`config.mk`:
```
export PLATFORM = ihp-sg13g2
export DESIGN_NAME = bus_arbiter
export DESIGN_NICKNAME = d
export VERILOG_FILES = /design/src/rtl/bus_arbiter.sv
export SDC_FILE = /design/constraint.sdc
export NUM_CORES = 1
export LEC_CHECK = 0
export ABC_AREA = 1
export BUFFER_PORTS_ARGS = -buffer_cell sg13g2_buf_2
export CORE_AREA = 17 17 80 83
export CTS_CLUSTER_SIZE = 4
export DETAILED_ROUTE_END_ITERATION = 8
export DIE_AREA = 0 0 97 100
export GPL_TIMING_DRIVEN = 0
export SYNTH_ARGS = -nofsm -noshare
export SYNTH_HDL_FRONTEND = slang
export SYNTH_SLANG_ARGS = --single-unit
```
`constraint.sdc`:
```
create_clock -name clk -period 2.15 [get_ports clk]
set_input_delay 0.645 -clock clk [delete_from_list [all_inputs] [get_ports clk]]
set_output_delay 0.645 -clock clk [all_outputs]
set_load 0.02 [all_outputs]
```
`src/rtl/bus_arbiter.sv`:
```
// bus_arbiter: round-robin bus arbiter with lock hold and h_ready drain.
// Defining ARB_TIMEOUT_EN adds a forced release when h_ready stays low for TIMEOUT_CYCLES cycles.
module bus_arbiter #(
    parameter int MASTER_COUNT   = 2,
    parameter int TIMEOUT_CYCLES = 64
) (
    input  logic                            clk,
    input  logic                            rst_n,
    input  logic [MASTER_COUNT-1:0]         m_req,
    input  logic [MASTER_COUNT-1:0]         m_lock,
    input  logic                            h_ready,
    output logic [MASTER_COUNT-1:0]         m_grant,
    output logic [$clog2(MASTER_COUNT)-1:0] grant_id,
    output logic                            bus_busy,
    output logic                            bus_locked,
    output logic                            arb_timeout
);
    // state | meaning
    // IDLE  | no owner; arbitrate among requesters, bus turnaround cycle
    // GRANT | owner holds the bus while it requests or locks
    // DRAIN | owner released, grant held until the in-flight transfer completes

    localparam int IDW = $clog2(MASTER_COUNT);

    typedef enum logic [1:0] {
        IDLE  = 2'd0,
        GRANT = 2'd1,
        DRAIN = 2'd2
    } state_t;

    state_t                  state;
    logic [IDW-1:0]          last_owner;
    logic [IDW-1:0]          winner;
    logic [IDW-1:0]          cand;
    logic                    found;
    logic [MASTER_COUNT-1:0] win_onehot;
    logic                    owner_hold;
    logic                    timeout_hit;

    // Search starts just after the previous owner so it gets lowest priority.
    always_comb begin
        winner     = '0;
        found      = 1'b0;
        cand       = '0;
        win_onehot = '0;
        for (int i = 0; i < MASTER_COUNT; i++) begin
            cand = IDW'((int'(last_owner) + 1 + i) % MASTER_COUNT);
            if (!found && m_req[cand]) begin
                found  = 1'b1;
                winner = cand;
            end
        end
        win_onehot[winner] = 1'b1;
    end

    assign owner_hold = m_req[grant_id] | m_lock[grant_id];

`ifdef ARB_TIMEOUT_EN
    localparam int TW = $clog2(TIMEOUT_CYCLES + 1);

    logic [TW-1:0] tmo_cnt;

    assign timeout_hit = (state != IDLE) && (tmo_cnt == TW'(TIMEOUT_CYCLES));

    always_ff @(posedge clk or negedge rst_n) begin
        if (!rst_n) begin
            tmo_cnt     <= '0;
            arb_timeout <= 1'b0;
        end else begin
            arb_timeout <= timeout_hit;
            if (state == IDLE || timeout_hit || h_ready) begin
                tmo_cnt <= '0;
            end else begin
                tmo_cnt <= tmo_cnt + TW'(1);
            end
        end
    end
`else
    assign timeout_hit = 1'b0;
    assign arb_timeout = 1'b0;

    // TIMEOUT_CYCLES only matters when the timeout is built in.
    logic unused_timeout_cfg;
    assign unused_timeout_cfg = (TIMEOUT_CYCLES > 0);
`endif

    always_ff @(posedge clk or negedge rst_n) begin
        if (!rst_n) begin
            state      <= IDLE;
            m_grant    <= '0;
            grant_id   <= '0;
            bus_busy   <= 1'b0;
            bus_locked <= 1'b0;
            last_owner <= IDW'(MASTER_COUNT - 1);
        end else begin
            case (state)
                IDLE: begin
                    if (found) begin
                        state      <= GRANT;
                        m_grant    <= win_onehot;
                        grant_id   <= winner;
                        bus_busy   <= 1'b1;
                        bus_locked <= m_lock[winner];
                    end
                end
                GRANT: begin
                    if (timeout_hit) begin
                        state      <= IDLE;
                        last_owner <= grant_id;
                        m_grant    <= '0;
                        grant_id   <= '0;
                        bus_busy   <= 1'b0;
                        bus_locked <= 1'b0;
                    end else if (owner_hold) begin
                        bus_locked <= m_lock[grant_id];
                    end else begin
                        last_owner <= grant_id;
                        bus_locked <= 1'b0;
                        if (h_ready) begin
                            state    <= IDLE;
                            m_grant  <= '0;
                            grant_id <= '0;
                            bus_busy <= 1'b0;
                        end else begin
                            state <= DRAIN;
                        end
                    end
                end
                DRAIN: begin
                    if (timeout_hit || h_ready) begin
                        state      <= IDLE;
                        m_grant    <= '0;
                        grant_id   <= '0;
                        bus_busy   <= 1'b0;
                        bus_locked <= 1'b0;
                    end
                end
                default: begin
                    state      <= IDLE;
                    m_grant    <= '0;
                    grant_id   <= '0;
                    bus_busy   <= 1'b0;
                    bus_locked <= 1'b0;
                end
            endcase
        end
    end

endmodule

```
==> impl_summary.md <==
Logic synthesis
The count of cell types in the netlist is 17. The share of synthesized area occupied by flip-flops and latches is 0.4644. Synthesis produced 57 cells. The synthesized net count is 64. The synthesized netlist occupies a cell area of 738.5 sq um.

The Yosys warning count is 1. The register bit count reported by yosys is 7. After synthesis, the mean cell area works out to 12.96 sq um.

Critical path
Of all nets on the critical path, the largest fanout is 7. STA puts the critical path data required time at 1500 ps. The kind of launch point of the worst setup path is a flip-flop.

STA puts the critical path data arrival time at 590 ps. The worst setup path is captured at an output pin. The type of the worst setup path is reg -> out.

Timing
Dividing the final minimum period by the clock period gives 0.5765. The final count of hold timing violations was 0. Setup violations remaining at the end of the flow were counted as 0. The setup TNS is 0 ps. The final critical-path setup slack is 910.5 ps. Setup repair after global routing left no endpoint under its margin. The max-fanout violation count is 0.

The final count of pins violating max slew is 0. Timing would allow up to 806.8 MHz. The pin slew with the least headroom to its limit is 158.6 ps. The clock skew is 2.602 ps. In this run the tightest slew margin relative to its limit is 0.9367. Subtracting the final worst setup slack from the clock period gives 1240 ps.

Route
The residual DRC count is 0. The wire length after detailed routing is 1.295 mm. Dividing the detail-routed wire length by the instance count gives 17.99 um.

The routed layout has 354 vias. The detail-routed via count per cell is 4.917. The initial DRC count is 20. For this run, the detailed router's first-pass iteration total came to 2. Once detail routing completed, the nets flagged for antenna violations numbered 0.

CTS
For the worst-skew pair, the clock arrives at the later sink with an insertion delay of 150 ps. The number of H-tree levels is 1. The clock tree from TritonCTS is built.

In this run the deepest clock path goes through 2 buffers. Hold repair after CTS inserted 0 buffers. Counting the buffers created by CTS gives 3.

The clock-pin slew on the worst setup and hold paths is 40 ps. Post-CTS timing repair inserted 0 buffers for setup. The root buffer selected by CTS is sg13g2_buf_2. Gates resized during post-CTS repair numbered 0. The clock drives 7 sinks.

Layout
The share of cells above drive strength 1 is 0.2778. At the end of the flow, the number of nets in the layout was 80. Relative to the synthesized area, the layout overhead comes to 17.94%.

The area of all placed cells without fillers is 870.9 sq um. Leaving out fill and tap cells, the most frequent cell in the layout is sg13g2_nand2_1. Leaving out fill and tap cells, the most frequent cells in the layout are 19 x sg13g2_nand2_1, 14 x sg13g2_buf_2, 7 x sg13g2_dfrbpq_1. The repair_antennas step left the layout with diodes totalling 0.

The number of fill cells in the layout is 295.

Floorplan
The starting density of the core is 0.1957. The number of ports placed on the die boundary is 13. After floorplanning, the core was divided into 16 placement rows. The full die area is 0.009700 sq mm. In this run the horizontal extent of the chip is 97 um. In this run the standard cell core region covers 0.003774 sq mm. The total number of tap cells is 0. In this run the vertical extent of the chip is 100 um.

Place
The pre-CTS worst setup slack is 774.4 ps. The count of buffers added on input and output ports is 11. The placed instances occupy a cell area of 838.3 sq um. Routability-driven placement finished with a final weighted congestion of 0.4562. The estimated wirelength of the detail-placed design is 1.097 mm.

Global routing
The first global-routing pass estimated 2.145 mm of wire. The number of antenna violations at the first check in global routing is 0. The number of global-route vias before repair is 363. The largest net degree at the start of global routing is 8. In the global route stage, overall resource usage came out at 0.02162. After global routing the overflow that remains totals 0.

Pwr
The switching part of the total power is 0.3231. The share of total power in the clock network is 0.103. The internal power consumption is 379.1 uW. The maximum vdd ir drop is 6.101 mV. The power per standard cell area is 643.4 mW/mm^2. In this run the static leakage power is 179.5 nW. The analysis attributes to net switching a power of 181.1 uW. Of the total power, combinational logic draws 0.367.

Of the total power, registers draw 0.530.

Run status
The flow ran to the end, and the final reports show no timing, DRC or antenna violations.

Job
The max capacitance violation total is 0.

Worst hold path
The worst min-delay path class is reg -> reg.
==> metal layers <==
metal / track usage / up-vias / wire, um
Metal4: 0 / 0 / 0
Metal2: 0.06020 / 146 / 708
Metal5: 0 / - / 0
Metal3: 0.03076 / 0 / 587
Metal1: - / 208 / -
==> final cells by class <==
cell class | instances | area [sq um] | share of cell area
Clock inverter | 1 | 5.443 | 0.006250
Sequential cell | 7 | 342.9 | 0.3938
Timing Repair Buffer | 11 | 99.79 | 0.1146
Tie cell | 1 | 7.258 | 0.008333
Inverter | 7 | 45.36 | 0.05208
Clock buffer | 3 | 27.22 | 0.03125
Buffer | 2 | 14.52 | 0.01667
Multi-Input combinational cell | 40 | 328.4 | 0.3771
==> synth_stat cells (all sizes together) <==
cell    number  area share
nand3        3       0.037
nor2         8       0.093
dfrbpq       7        0.46
nand2b       2       0.025
nor2b        1       0.012
tielo        1      0.0098
nand4        1       0.015
inv          7       0.061
nand2       20        0.20
o21ai        1       0.012
buf          2       0.020
a21oi        3       0.037
nor3         1       0.012
==> critical path: stages, from the launching register on <==
cell and delay [ps]:
sg13g2_dfrbpq_1 250, sg13g2_buf_1 100, sg13g2_buf_2 90
==> through the flow <==
stage / hold slack [ps] / power, mW / instances / util
4_1_cts: 297.7 / 0.5680 / 72 / 0.2308
2_1_floorplan: 267.8 / 0.4408 / 57 / -
5_1_grt: 310.7 / 0.6071 / 72 / 0.2308
6_report: 294.5 / 0.5603 / 72 / 0.2308
3_3_place_gp: 280.7 / 0.5061 / 68 / 0.2221
3_5_place_dp: 285.1 / 0.5084 / 68 / 0.2221
==> power by group through the flow <==
stage	Sequential (mW)	Combinational, mW	Clock, mW
after detailed placement	0.299	0.210	0
after CTS	0.297	0.212	0.0598
after global routing	0.301	0.240	0.0661
final	0.297	0.206	0.0578
after floorplan	0.314	0.127	0
after global placement	0.298	0.208	0
==> path summary, 6_finish.rpt <==
| check | start | endpoint | slack [ps] | cells after the start |
|---|---|---|---|---|
| worst max-delay path | m_grant[1] | m_grant[1] | 910 | 2 |
| worst min-delay path | m_grant[0] | m_grant[0] | 290 | 2 |
| worst max register to register | m_grant[1] | state[1] | 1250 | 5 |
| worst min register to register | m_grant[0] | m_grant[0] | 290 | 2 |
| max in group asynchronous | rst_n | state[0] | 1390 | 1 |
| min in group asynchronous | rst_n | m_grant[0] | 730 | 1 |
==> logic make-up after synthesis <==
| family | synth area share |
|---|---|
| buf+inv | 0.08108 |
| flops | 0.4644 |
| other cells | 0.009828 |
| simple gates | 0.3956 |
| compound gates | 0.04914 |
==> sequential cells by signal (all words and copies together), names as in the netlist <==
name and count:
bus_busy 1, bus_locked 1, last_owner 1, m_grant 2, state 2
Note: power is estimated with default switching activity, not from simulation.
